## src/rtl/tl_pkg.sv

```systemverilog
// Shared definitions for the junction phase scheduler: state codes, lamp encodings,
// default phase durations and the state-to-lamp decode.
package tl_pkg;

  typedef enum logic [3:0] {
    AR_INIT = 4'd0,
    MAIN_G  = 4'd1,
    M2_Y    = 4'd2,
    TURN_G  = 4'd3,
    TURN_Y  = 4'd4,
    MAIN_Y  = 4'd5,
    AR_MAIN = 4'd6,
    SIDE_G  = 4'd7,
    SIDE_Y  = 4'd8,
    AR_SIDE = 4'd9
  } state_t;

  localparam logic [2:0] LT_R = 3'b100;
  localparam logic [2:0] LT_Y = 3'b010;
  localparam logic [2:0] LT_G = 3'b001;

  localparam int T_MAIN_MIN_DEF = 10;
  localparam int T_Y_DEF        = 3;
  localparam int T_AR_DEF       = 1;
  localparam int T_TURN_DEF     = 8;
  localparam int T_SIDE_DEF     = 10;

  typedef struct packed {
    logic [2:0] m1;
    logic [2:0] m2;
    logic [2:0] mt;
    logic [2:0] s;
  } heads_t;

  function automatic heads_t heads_of(input state_t st);
    heads_t h;
    h.m1 = LT_R;
    h.m2 = LT_R;
    h.mt = LT_R;
    h.s  = LT_R;
    case (st)
      MAIN_G:  begin h.m1 = LT_G; h.m2 = LT_G; end
      M2_Y:    begin h.m1 = LT_G; h.m2 = LT_Y; end
      TURN_G:  begin h.m1 = LT_G; h.mt = LT_G; end
      TURN_Y:  begin h.m1 = LT_Y; h.mt = LT_Y; end
      MAIN_Y:  begin h.m1 = LT_Y; h.m2 = LT_Y; end
      SIDE_G:  h.s = LT_G;
      SIDE_Y:  h.s = LT_Y;
      default: ;
    endcase
    return h;
  endfunction

  // The debug port is only 3 bits wide, so the three all-red states share code 0.
  function automatic logic [2:0] phase_of(input state_t st);
    logic [2:0] p;
    p = 3'd0;
    case (st)
      MAIN_G:  p = 3'd1;
      M2_Y:    p = 3'd2;
      TURN_G:  p = 3'd3;
      TURN_Y:  p = 3'd4;
      MAIN_Y:  p = 3'd5;
      SIDE_G:  p = 3'd6;
      SIDE_Y:  p = 3'd7;
      default: p = 3'd0;
    endcase
    return p;
  endfunction

endpackage

```

## src/rtl/tl_phase_timer.sv

```systemverilog
// Down-counter for phase dwell: load a value, count down to zero and hold there.
module tl_phase_timer #(
  parameter int TW = 8
) (
  input  logic          clk,
  input  logic          r_n,
  input  logic          load,
  input  logic [TW-1:0] load_val,
  output logic [TW-1:0] value,
  output logic          zero
);

  always_ff @(posedge clk or negedge r_n) begin
    if (!r_n) begin
      value <= '0;
    end else if (load) begin
      value <= load_val;
    end else if (value != '0) begin
      value <= value - 1'b1;
    end
  end

  assign zero = (value == '0);

endmodule

```

## src/rtl/tl_phase_sched.sv

```systemverilog
// Request-driven phase scheduler for the four-head junction with latched side/turn
// demand and emergency parking in MAIN_G.
module tl_phase_sched
  import tl_pkg::*;
#(
  parameter int TW         = 8,
  parameter int T_MAIN_MIN = T_MAIN_MIN_DEF,
  parameter int T_Y        = T_Y_DEF,
  parameter int T_AR       = T_AR_DEF,
  parameter int T_TURN     = T_TURN_DEF,
  parameter int T_SIDE     = T_SIDE_DEF
) (
  input  logic       clk,
  input  logic       r_n,
  input  logic       side_req,
  input  logic       turn_req,
  input  logic       emg,
  output logic [2:0] m1,
  output logic [2:0] m2,
  output logic [2:0] mt,
  output logic [2:0] s,
  output logic [2:0] phase,
  output logic       emg_act
);

  localparam logic [TW-1:0] LD_MAIN = TW'(T_MAIN_MIN - 1);
  localparam logic [TW-1:0] LD_Y    = TW'(T_Y - 1);
  localparam logic [TW-1:0] LD_AR   = TW'(T_AR - 1);
  localparam logic [TW-1:0] LD_TURN = TW'(T_TURN - 1);
  localparam logic [TW-1:0] LD_SIDE = TW'(T_SIDE - 1);

  state_t          state_reg;
  state_t          state_next;
  logic            turn_lat_reg;
  logic            side_lat_reg;
  logic            t_load;
  logic [TW-1:0]   t_load_val;
  logic [TW-1:0]   t_value;
  logic            t_zero;

  tl_phase_timer #(.TW(TW)) u_timer (
    .clk      (clk),
    .r_n      (r_n),
    .load     (t_load),
    .load_val (t_load_val),
    .value    (t_value),
    .zero     (t_zero)
  );

  // Yellow and all-red phases only ever leave on timer expiry; greens may be cut by emg.
  always_comb begin
    state_next = state_reg;
    case (state_reg)
      AR_INIT: if (t_zero) state_next = MAIN_G;
      MAIN_G: begin
        if (t_zero && !emg) begin
          if (turn_lat_reg)      state_next = M2_Y;
          else if (side_lat_reg) state_next = MAIN_Y;
        end
      end
      M2_Y:    if (t_zero)        state_next = TURN_G;
      TURN_G:  if (t_zero || emg) state_next = TURN_Y;
      TURN_Y:  if (t_zero)        state_next = AR_MAIN;
      MAIN_Y:  if (t_zero)        state_next = AR_MAIN;
      AR_MAIN: if (t_zero)        state_next = (side_lat_reg && !emg) ? SIDE_G : MAIN_G;
      SIDE_G:  if (t_zero || emg) state_next = SIDE_Y;
      SIDE_Y:  if (t_zero)        state_next = AR_SIDE;
      AR_SIDE: if (t_zero)        state_next = MAIN_G;
      default:                    state_next = AR_INIT;
    endcase
  end

  always_comb begin
    t_load = (state_next != state_reg);
    case (state_next)
      MAIN_G:                       t_load_val = LD_MAIN;
      M2_Y, TURN_Y, MAIN_Y, SIDE_Y: t_load_val = LD_Y;
      TURN_G:                       t_load_val = LD_TURN;
      SIDE_G:                       t_load_val = LD_SIDE;
      default:                      t_load_val = LD_AR;
    endcase
  end

  always_ff @(posedge clk or negedge r_n) begin
    if (!r_n) begin
      state_reg    <= AR_INIT;
      turn_lat_reg <= 1'b0;
      side_lat_reg <= 1'b0;
      m1           <= LT_R;
      m2           <= LT_R;
      mt           <= LT_R;
      s            <= LT_R;
      phase        <= 3'd0;
      emg_act      <= 1'b0;
    end else begin
      state_reg          <= state_next;
      {m1, m2, mt, s}    <= heads_of(state_next);
      phase              <= phase_of(state_next);
      // A latch is cleared on entry to its green and stays clear for the whole green.
      turn_lat_reg       <= (state_next == TURN_G) ? 1'b0 : (turn_lat_reg | turn_req);
      side_lat_reg       <= (state_next == SIDE_G) ? 1'b0 : (side_lat_reg | side_req);
      if (state_reg != MAIN_G && emg) begin
        emg_act <= 1'b1;
      end else if (state_reg == MAIN_G && !emg) begin
        emg_act <= 1'b0;
      end
    end
  end

endmodule
```

## config.mk

```make
export PLATFORM = ihp-sg13g2
export DESIGN_NAME = tl_phase_sched
export DESIGN_NICKNAME = d
export VERILOG_FILES = /design/src/rtl/tl_pkg.sv /design/src/rtl/tl_phase_timer.sv /design/src/rtl/tl_phase_sched.sv
export SDC_FILE = /design/constraint.sdc
export NUM_CORES = 1
export LEC_CHECK = 0
export BUFFER_PORTS_ARGS = -buffer_cell sg13g2_buf_4
export CAP_MARGIN = 20
export CORE_MARGIN = 25
export CORE_UTILIZATION = 50
export CTS_CLUSTER_SIZE = 4
export DETAILED_ROUTE_END_ITERATION = 10
export GPL_ROUTABILITY_DRIVEN = 0
export PLACE_DENSITY_LB_ADDON = 0.2
export SETUP_SLACK_MARGIN = 0.15
export SYNTH_ARGS = -nofsm -noshare
export SYNTH_HDL_FRONTEND = slang
export SYNTH_SLANG_ARGS = --single-unit
```

## constraint.sdc

```tcl
create_clock -name clk -period 4.5 [get_ports clk]
set_clock_uncertainty 0.2 [all_clocks]
set_input_delay 0.9 -clock clk [delete_from_list [all_inputs] [get_ports clk]]
set_output_delay 0.9 -clock clk [all_outputs]
set_load 0.005 [all_outputs]
```

# Word level (Yosys, flattened, before mapping)
# Index checks and enable logic that the tools add are counted.
[totals]
register_bits = 30
[op_classes]
muxes = 24
bitwise = 2
reduce_logical = 18
eq_ne = 18
add_sub_neg = 1
[ops]
columns = ["op", "count"]
rows = [
  ["2-to-1 mux 4 bit", 10],
  ["one-hot mux 4 bit (8 select lines)", 1],
  ["equality test 4 x 3 -> 1 bit (second input constant)", 7],
  ["one-hot mux 3 bit (2 select lines)", 4],
  ["one-hot mux 3 bit (7 select lines)", 1],
  ["equality test 4 x 2 -> 1 bit (second input constant)", 4],
  ["2-to-1 mux 8 bit", 2],
  ["equality test 4 bit (second input constant)", 3],
  ["one-hot mux 4 bit (3 select lines)", 1],
  ["OR reduction 2 bit", 5],
  ["equality test 4 x 1 -> 1 bit (second input constant)", 2],
  ["zero test 8 bit", 1],
  ["nonzero test 8 bit", 1],
  ["subtractor 8 x 1 -> 8 bit (second input constant)", 1],
  ["logical AND 1 bit", 4],
  ["zero test 4 bit", 1],
  ["2-to-1 mux 1 bit", 4],
  ["!= test 4 x 1 -> 1 bit (second input constant)", 1],
  ["!= test 4 bit", 1],
  ["nonzero test 2 bit", 2],
  ["OR reduction 4 bit", 1],
  ["2-to-1 mux 3 bit", 1],
  ["OR reduction 3 bit", 1],
  ["OR 1 bit", 2],
  ["2 further kinds", 2],
]

# Longest topological paths before layout
# Gate-level depths: netlist of the first run.
[logic_depth]
word_depth = 9
depth_mapped = 10
depth_no_buf = 8

# By module
# Synthesis of the first run repeated with hierarchy kept, for this count alone.
[hier_totals]
cells_unflattened = 170
area_unflattened_um2 = 2835.8
[by_module_without_submodules]
columns = ["mod", "cells_each", "n_inst", "seq_area_each_um2", "area_each_um2"]
rows = [
  ["tl_phase_sched", 124, 1, 1077.8, 2044.8],
  ["tl_phase_timer", 46, 1, 391.9, 791.0],
]

# Worst setup path before layout of the first run
# Ideal clock, no wire load.
[synth_path]
kind = "input -> register"
start = "input emg"
end = "register u_timer.value[3]"
t_required_ns = 4.182
setup_slack_ns = 2.465
cell_stages = 7
setup_time_ns = 0.118
arrival_ns = 1.717
path_cell_list = "or2_2 -> a221oi_1 -> nor3_1 -> nand3b_1 -> nand3b_1 -> buf_4 -> mux2_1"
[synth_between]
elab_chain_len = 9
[synth_lines]
columns = ["item", "line_no", "text"]
rows = [
  ["start, declared", "tl_phase_sched.sv:17", "input logic emg,"],
  ["zero test 1 bit", "tl_phase_sched.sv:56, tl_phase_sched.sv:65", ""],
  ["logical AND 1 bit", "tl_phase_sched.sv:65", "AR_MAIN: if (t_zero) state_next = (side_lat_reg && !emg) ? SIDE_G : MAIN_G;"],
  ["2-to-1 mux 3 bit", "tl_phase_sched.sv:65", ""],
  ["2-to-1 mux 4 bit", "tl_phase_sched.sv:65", ""],
  ["one-hot mux 4 bit (8 select lines) *", "tl_phase_sched.sv:53", "case (state_reg)"],
  ["equality test 4 bit, or another cell as far along", "tl_phase_sched.sv:75", "case (state_next)"],
  ["OR reduction 4 bit or OR reduction 2 bit (tied branches)", "--", ""],
  ["one-hot mux 4 bit (3 select lines)", "tl_phase_sched.sv:75", ""],
  ["2-to-1 mux 8 bit", "tl_phase_timer.sv:16", "end else if (load) begin"],
  ["end signal, assigned", "tl_phase_timer.sv:17", "value <= load_val;"],
  ["end signal, assigned", "tl_phase_timer.sv:19", "value <= value - 1'b1;"],
  ["end, declared", "tl_phase_timer.sv:9", "output logic [TW-1:0] value,"],
]
# Every way passes the cells marked *; elsewhere a longest branch is shown, timed or not.
# A chain may end at the register's enable or synchronous reset.

# Worst setup path in the final report of the first run
# Ends and elaborated chain as after synthesis.

==> metrics.cfg, run 1 <==
[floorplan]
num_rows=19
core_sq_um=5410
initial_utilization=0.535
num_io_pins=21
die_area_sq_um=15900
num_tap_cells=0
die_w_um=126
die_h_um=126

[critical_path]
crit_buf_inv=1
start_kind=input port
cp_max_fo=8
crit_chain=buf_4 -> or2_2 -> a221oi_1 -> nor3_1 -> nand3b_1 -> nand3b_1 -> mux2_1
crit_type=input port to flop
crit_top_cell=nand3b_1
critPathMaxStageDelay_ns=0.31
worstPathArrival_ns=2.04
ff2ff_setup_slack_ns=2.41
slowest_stage=nand3b_1
worstPathRequired_ns=4.40
critPathTopFamily=simple AND/OR/NAND/NOR gates
cp-end-kind=flop

[drt]
first_iter_violations=132
drc=0
wire_per_inst_um=24.4
routed_wl_mm=5.05
via_per_inst=6.35
dr.pass1.iters=4
drtAntennaViolNets=0
vias=1315

[global_route]
grt_pass1_vias=1249
grt.total_usage=0.0468
grt_max_degree=9
grt_pass1_wl_mm=8.14
globalRouteOverflowTotal=0
antenna_found_initial=0

[min_path]
hold_class=flop to flop

[clock_network]
cts_tree=built
cts-root-buf=buf_4
post-cts-setup-buffers=0
cts_num_sinks=30
cts_buffer_depth=2
numCtsBuffers=9
cts_resized=0
clkTransAtPathRegs_ns=0.04
clk_latency_ns=0.22
hold_buffers=0
cts_max_level=3

[sta]
fin_tns_setup_ns=0
slew_viol_final=0
timing.final.crit_period_ns=2.14
whs_ns=0.115
post-route-period-util=0.475
drv_fanout=0
max_slew.worst_pin.slew_ns=0.395
rsz0062_at_grt=false
worst_slack_ns=2.36
slew_headroom=0.843
finalHoldViolCount=0
setup_viol=0
fmax_mhz=467

[finish]
final_nets=212
largest_reg_flops=8
drive_gt1_frac=0.193
area_growth_syn_to_layout_pct=13.3
layoutNonFillerInstCount=207
antennaDiodeCount=0

[synth]
synth_area_sq_um=2900
synth_largest_area_cell=dfrbpq_1
synthCells=174
ys_top_cells_by_area=dfrbpq_1 51%, nor2_1 5.5%, a21oi_1 4.1%
ys_ff_latch=30
ys_warn_count=1
avgSynthCellArea_sq_um=16.7
synth_seq_area_share=0.507
ys_types=31
syn_nets=179
synth_top_area_frac=0.507

[job]
maxCapViolations=0

[power_and_ir_drop]
peakVddDrop_mv=2.31
leakagePower_nw=151
power_density_nw_per_um2=323
totalPowerFinal_mw=1.06

[placement]
io_buffer_count=20
placedCellCount=196
hpwl_mm=3.97
dpl_worst_slack_ns=2.16

[status]
status=finished, final reports clean

where the power goes:
| part | switching, mW | internal (mW) |
|---|---|---|
| clock network | 0.0610 | 0.0742 |
| logic | 0.212 | 0.185 |
| registers | 0.0386 | 0.491 |
per-stage QoR:
step / util / instance area (sq um)
after global placement: 0.580 / 3140
after detailed placement: 0.580 / 3140
after global routing: 0.606 / 3280
after floorplan: - / 2900
after CTS: 0.606 / 3280
final: 0.606 / 3280
cells by family (layout without fill, tap and decap cells):
family          count (synthesis)  in the layout  synth area share
compound gates                 34             34             0.123
xor+xnor                        1              1           0.00501
simple gates                   84             84             0.274
buf+inv                        21             54            0.0651
mux                             4              4            0.0257
flops                          30             30             0.507
cells in the final DEF (no fill, tap or decap), types with 2 or more instances in the layout:
cell type   n
nor4_1      2
nor4_2      3
nand2b_1    6
nor3_2      2
nand3b_1    5
buf_1       8
buf_4      29
nand2_1    13
nand3_1     4
dfrbpq_1   30
a22oi_1     2
and2_1      6
nor2b_1     5
or2_1       3
a21o_1      5
a21oi_1    13
nor2_1     22
nor3_1      8
mux2_1      3
inv_1      16
o21ai_1     9
a221oi_1    4
layout make-up:
cell class | instances | area (sq um)
Fill cell | 286 | 2130
Sequential cell | 30 | 1470
Multi-Input combinational cell | 123 | 1240
Timing Repair Buffer | 28 | 348
Clock buffer | 9 | 131
Inverter | 15 | 83.5
Clock inverter | 2 | 10.9
final timing paths:
check	cells past startpoint	endpoint	from
worst max-delay path	7	u_timer.value[3]	emg
worst min-delay path	2	side_lat_reg	side_lat_reg
worst max register to register	8	phase[1]	u_timer.value[0]
worst min register to register	2	side_lat_reg	side_lat_reg
max in group asynchronous	3	u_timer.value[2]	r_n
min in group asynchronous	1	m1[2]	r_n
per-layer routing:
| metal | part of all wire | global-route usage | vias to the layer above | wire length [um] |
|---|---|---|---|---|
| Metal5 | 0 | 0 | - | 0 |
| Metal4 | 0.040 | 0 | 0 | 201 |
| Metal3 | 0.44 | 0.0712 | 43 | 2200 |
| Metal2 | 0.52 | 0.122 | 594 | 2650 |
| Metal1 | - | - | 678 | - |
worst register-to-register path, stage delays in order, from the launching register on:
cell and delay [ns]:
dfrbpq_1 0.23, nor4_2 0.32, and2_1 0.19, buf_1 0.16
a22oi_1 0.09, o21ai_1 0.32, nor2b_1 0.23, nand2_1 0.14
nand3_1 0.07
Yosys cell counts (all sizes together):
| cell type | count |
|---|---|
| nor4 | 5 |
| a22oi | 2 |
| dfrbpq | 30 |
| a21o | 5 |
| and3 | 1 |
| or2 | 4 |
| and2 | 6 |
| buf | 6 |
| nor3 | 10 |
| a21oi | 14 |
| a221oi | 4 |
| nor2 | 22 |
| nor2b | 5 |
| nand3b | 5 |
| nand3 | 4 |
| nand2b | 6 |
| o21ai | 9 |
| nand2 | 14 |
| inv | 15 |
| mux2 | 4 |
| xor2 | 1 |
| or4 | 2 |
No activity file was read; power rests on OpenSTA's default activity.
==> run 2, diff against run 1 <==
- clock period: 4.5 -> 1.7 ns (I/O delays scaled with it)
==> metrics.cfg, run 2 (synthesized netlist as in run 1, its figures left out) <==
[global_route]
grt_max_degree=9  ; unchanged
antenna_found_initial=0  ; unchanged
globalRouteOverflowTotal=0  ; unchanged
grt_pass1_wl_mm=9.11  ; was 8.14 mm
grt.total_usage=0.0518  ; was 0.0468
grt_pass1_vias=1470  ; was 1,249

[floorplan]
num_tap_cells=0  ; unchanged
num_io_pins=21  ; unchanged
die_h_um=126  ; unchanged
num_rows=19  ; unchanged
die_area_sq_um=15900  ; unchanged
initial_utilization=0.535  ; unchanged
die_w_um=126  ; unchanged
core_sq_um=5410  ; unchanged

[finish]
final_nets=264  ; was 212
nFillCells=266  ; was 286
seq_area_sq_um=1480  ; was 1470 sq um
final_cell_mix=47 x buf_1, 31 x buf_4, 25 x dfrbpq_1, 18 x nor2_1, 13 x inv_1  ; was 30 x dfrbpq_1, 29 x buf_4, 22 x nor2_1, 16 x inv_1
largest_reg_flops=8  ; unchanged
final_common_cell=buf_1  ; was dfrbpq_1
drive_gt1_frac=0.290  ; was 0.193
area_growth_syn_to_layout_pct=31.1  ; was 13.3%
antennaDiodeCount=0  ; unchanged
multi_input_area_sq_um=1300  ; was 1240 sq um

[drt]
drc=0  ; unchanged
dr.pass1.iters=4  ; unchanged
drtAntennaViolNets=0  ; unchanged
via_per_inst=5.90  ; was 6.35
vias=1528  ; was 1,315
first_iter_violations=99  ; was 132
routed_wl_mm=5.80  ; was 5.05 mm
wire_per_inst_um=22.4  ; was 24.4 um

[clock_network]
cts_buffer_depth=2  ; unchanged
numCtsBuffers=9  ; unchanged
cts_num_sinks=30  ; unchanged
cts_tree=built  ; unchanged
clkTransAtPathRegs_ns=0.04  ; about the same
cts-root-buf=buf_4  ; unchanged
hold_buffers=0  ; unchanged
clk_latency_ns=0.22  ; about the same
cts_max_level=3  ; unchanged

[critical_path]
start_kind=flop  ; was input port
worstPathArrival_ns=1.50  ; was 2.04 ns
cp_max_fo=5  ; was 8
cp-end-kind=flop  ; unchanged
worstPathRequired_ns=1.61  ; was 4.40 ns
crit_type=flop to flop  ; was input port to flop
ff2ff_setup_slack_ns=0.11  ; was 2.41 ns

[sta]
worst_slack_ns=0.107  ; was 2.36 ns
timing.final.crit_period_ns=1.59
slew_viol_final=0  ; unchanged
slew_headroom=0.896  ; was 0.843
fmax_mhz=628
max_slew.worst_pin.slew_ns=0.261  ; was 0.395 ns
whs_ns=0.0987  ; was 0.115 ns
rsz0062_at_grt=true  ; was false
finalHoldViolCount=0  ; unchanged
post-route-period-util=0.937
setup_viol=0  ; unchanged
drv_fanout=0  ; unchanged

[power_and_ir_drop]
totalPowerFinal_mw=3.20  ; was 1.06 mW
pwr-share-seq=0.437  ; was 0.498
p_sw_mw=0.965  ; was 0.312 mW
swShare=0.302  ; was 0.294
leakagePower_nw=124  ; was 151 nW
p_int_mw=2.23  ; was 0.750 mW
power_density_nw_per_um2=842  ; was 323 nW/um^2
combPwrFrac=0.451  ; was 0.374
peakVddDrop_mv=9.97  ; was 2.31 mV
pwr-share-clk=0.112  ; was 0.127

[min_path]
hold_class=input port to flop  ; was flop to flop

[placement]
io_buffer_count=20  ; unchanged
dpl_worst_slack_ns=-0.0333  ; was 2.16 ns
hpwl_mm=4.40  ; was 3.97 mm

[status]
status=finished, final reports clean  ; unchanged

[job]
maxCapViolations=0  ; unchanged

[run 2: cell count changes in the layout (fill, tap and decap cells not counted), sizes merged]
cell	delta
buf	+52
[run 2: repair_timing]
item,in CTS,in global routing
pin swaps,9,12
endpoints found under the hold margin,0,0
gates resized for setup,17,16
setup buffers,16,10
cloned,0,0
endpoints found under the setup margin,25,25
[run 2: through the flow]
step                       util  area (sq um)  setup TNS (ns)  cells
after floorplan               -          2900               0    174
after global placement    0.617          3340               0    222
after detailed placement  0.617          3340          -0.104    222
after CTS                 0.679          3670               0    249
after global routing      0.702          3800       -0.000367    259
final                     0.702          3800               0    259
[run 2: path summary, 6_finish.rpt]
check | start | end | cells after the start
min in group asynchronous | r_n | m1[2] | 1
min reg2reg | emg_act | emg_act | 2
min | side_req | side_lat_reg | 3
max in group asynchronous | r_n | m2[1] | 3
max reg2reg | u_timer.value[7] | mt[2] | 8
max | u_timer.value[7] | mt[2] | 8
[run 2: cell type report]
type / instances / share of cell area
repair buffers: 80 / 0.208
inverters: 15 / 0.0234
multi-input cells: 123 / 0.342
clock buffers: 9 / 0.0344
flip-flops and latches: 30 / 0.389
clock inverters: 2 / 0.00287
[run 2: layer usage]
layer / vias up / track usage / wire length, um
Metal5: - / 0 / 0
Metal1: 790 / - / -
Metal2: 677 / 0.136 / 3110
Metal4: 0 / 0.00205 / 296
Metal3: 61 / 0.0761 / 2390
[run 2: worst max-delay path: stages, from the launching register on]
cell and delay [ns]:
dfrbpq_2 0.19, nor4_2 0.13, buf_2 0.13, nand2_2 0.09
buf_2 0.12, nor4_2 0.18, o21ai_1 0.18, nor2_2 0.15
or2_1 0.11
[run 2: power by group through the flow]
stage	clock, mW	combinational [mW]	sequential, mW
2_1_floorplan	0	0.804	1.37
3_3_place_gp	0	1.17	1.39
3_5_place_dp	0	1.20	1.40
4_1_cts	0.364	1.35	1.39
5_1_grt	0.395	1.59	1.41
6_report	0.357	1.44	1.40
==> run 3, diff against run 2 <==
- CTS_BUF_LIST: not set -> sg13g2_buf_2
==> metrics.cfg, run 3 (synthesized netlist as in run 1, its figures left out) <==
[status]
status=finished, final reports clean  ; unchanged

[clock_network]
clk_latency_ns=0.23  ; was 0.22 ns
cts-root-buf=buf_2  ; was buf_4
cts_tree=built  ; unchanged
clkTransAtPathRegs_ns=0.05  ; was 0.04 ns
cts_num_sinks=30  ; unchanged
cts_buffer_depth=2  ; unchanged
numCtsBuffers=9  ; unchanged
hold_buffers=0  ; unchanged
cts_max_level=3  ; unchanged

[global_route]
grt_pass1_vias=1509  ; was 1,470
grt_max_degree=9  ; unchanged
antenna_found_initial=0  ; unchanged
grt.total_usage=0.0528  ; was 0.0518
globalRouteOverflowTotal=0  ; unchanged
grt_pass1_wl_mm=9.32  ; was 9.11 mm

[sta]
fin_tns_setup_ns=0  ; unchanged
setup_viol=0  ; unchanged
rsz0062_at_grt=true  ; unchanged
max_slew.worst_pin.slew_ns=0.236  ; was 0.261 ns
slew_viol_final=0  ; unchanged
worst_slack_ns=0.0596  ; was 0.107 ns
slew_headroom=0.906  ; was 0.896
drv_fanout=0  ; unchanged
post-route-period-util=0.965  ; was 0.937
fmax_mhz=610  ; was 628 MHz
whs_ns=0.0995  ; was 0.0987 ns
timing.final.crit_period_ns=1.64  ; was 1.59 ns
finalHoldViolCount=0  ; unchanged

[finish]
largest_reg_flops=8  ; unchanged
antennaDiodeCount=0  ; unchanged
drive_gt1_frac=0.300  ; was 0.290
area_growth_syn_to_layout_pct=30.5  ; was 31.1%
final_cell_mix=52 x buf_1, 22 x dfrbpq_1, 22 x buf_4, 18 x buf_2, 15 x nor2_1  ; was 47 x buf_1, 31 x buf_4, 25 x dfrbpq_1, 18 x nor2_1, 13 x inv_1
final_nets=268  ; was 264
final_common_cell=buf_1  ; unchanged
layoutNonFillerInstCount=263  ; was 259

[drt]
wl_metal2_mm=3.16  ; was 3.11 mm
wire_per_inst_um=22.3  ; was 22.4 um
drtAntennaViolNets=0  ; unchanged
metal4_length_um=356  ; was 296 um
via_per_inst=5.84  ; was 5.90
routed_wl_mm=5.87  ; was 5.80 mm
first_iter_violations=85  ; was 99
route.metal3.wl_mm=2.36  ; was 2.39 mm
dr.pass1.iters=4  ; unchanged
drc=0  ; unchanged
vias=1535  ; was 1,528

[floorplan]
num_io_pins=21  ; unchanged
num_rows=19  ; unchanged
die_area_sq_um=15900  ; unchanged
initial_utilization=0.535  ; unchanged
die_h_um=126  ; unchanged
core_sq_um=5410  ; unchanged
die_w_um=126  ; unchanged
num_tap_cells=0  ; unchanged

[critical_path]
start_kind=flop  ; unchanged
cp-startpoint=u_timer.value[0]  ; was u_timer.value[7]
cp_max_fo=5  ; unchanged
rr_startpoint=u_timer.value[0]  ; was u_timer.value[7]
r2r_end=u_timer.value[1]  ; was mt[2]
ff2ff_setup_slack_ns=0.06  ; was 0.11 ns
worstPathRequired_ns=1.62  ; was 1.61 ns
reg2reg_depth=9  ; was 8
worstPathArrival_ns=1.56  ; was 1.50 ns
crit_type=flop to flop  ; unchanged
cp-end-kind=flop  ; unchanged

[placement]
placedCellCount=222  ; unchanged
dpl_worst_slack_ns=-0.0333  ; unchanged
io_buffer_count=20  ; unchanged
hpwl_mm=4.40  ; unchanged

[min_path]
min_path_cells=3  ; unchanged
hold_class=input port to flop  ; unchanged
hold_path_end=side_lat_reg  ; unchanged
hp-start=side_req  ; unchanged

[power_and_ir_drop]
totalPowerFinal_mw=3.13  ; was 3.20 mW
power_density_nw_per_um2=829  ; was 842 nW/um^2
peakVddDrop_mv=14.0  ; was 9.97 mV
leakagePower_nw=122  ; was 124 nW

[job]
maxCapViolations=0  ; unchanged

-- run 3: worst max path at each step --
stage | slack, ns | depth (start not counted) | end
final | 0.06 | 9 | u_timer.value[1]
after global routing | -0.02 | 9 | u_timer.value[1]
after CTS | 0.13 | 9 | m2[1]
after detailed placement | -0.03 | 9 | u_timer.value[7]
after global placement | 0.01 | 8 | u_timer.value[1]
after floorplan | 0.16 | 8 | u_timer.value[3]
-- run 3: timing repair --
| action | 4_1_cts | 5_1_grt |
|---|---|---|
| resized for setup | 20 | 15 |
| setup endpoints to repair | 25 | 25 |
| gates cloned | 0 | 0 |
| setup buffers | 20 | 10 |
| pin swaps | 10 | 19 |
-- run 3: layer usage --
metal	track usage	part of all wire
Metal5	0	0
Metal4	0.00381	0.061
Metal3	0.0755	0.40
Metal2	0.140	0.54
-- run 3: critical path: stages, from the launching register on --
cell      delay [ns]
dfrbpq_2        0.20
nor4_2          0.13
buf_2           0.13
nand2_2         0.09
buf_1           0.08
a21o_1          0.13
o21ai_1         0.22
buf_1           0.12
nand3_1         0.09
mux2_1          0.13
-- run 3: cell type report --
type                            instances  area [sq um]
Fill cell                             278          1630
Inverter                               15          90.7
Clock buffer                            9          81.6
Timing Repair Buffer                   84           802
Clock inverter                          2          10.9
Sequential cell                        30          1480
Multi-Input combinational cell        123          1310
-- run 3: where the power goes --
part           internal, mW  switching, mW
clock                 0.107          0.147
sequential             1.31         0.0916
combinational         0.744          0.738
total                  2.16          0.977
-- run 3: metrics by stage --
step	area, sq um	util
CTS	3660	0.677
detailed placement	3340	0.617
global placement	3340	0.617
finish	3780	0.699
floorplan	2900	-
global route	3780	0.699
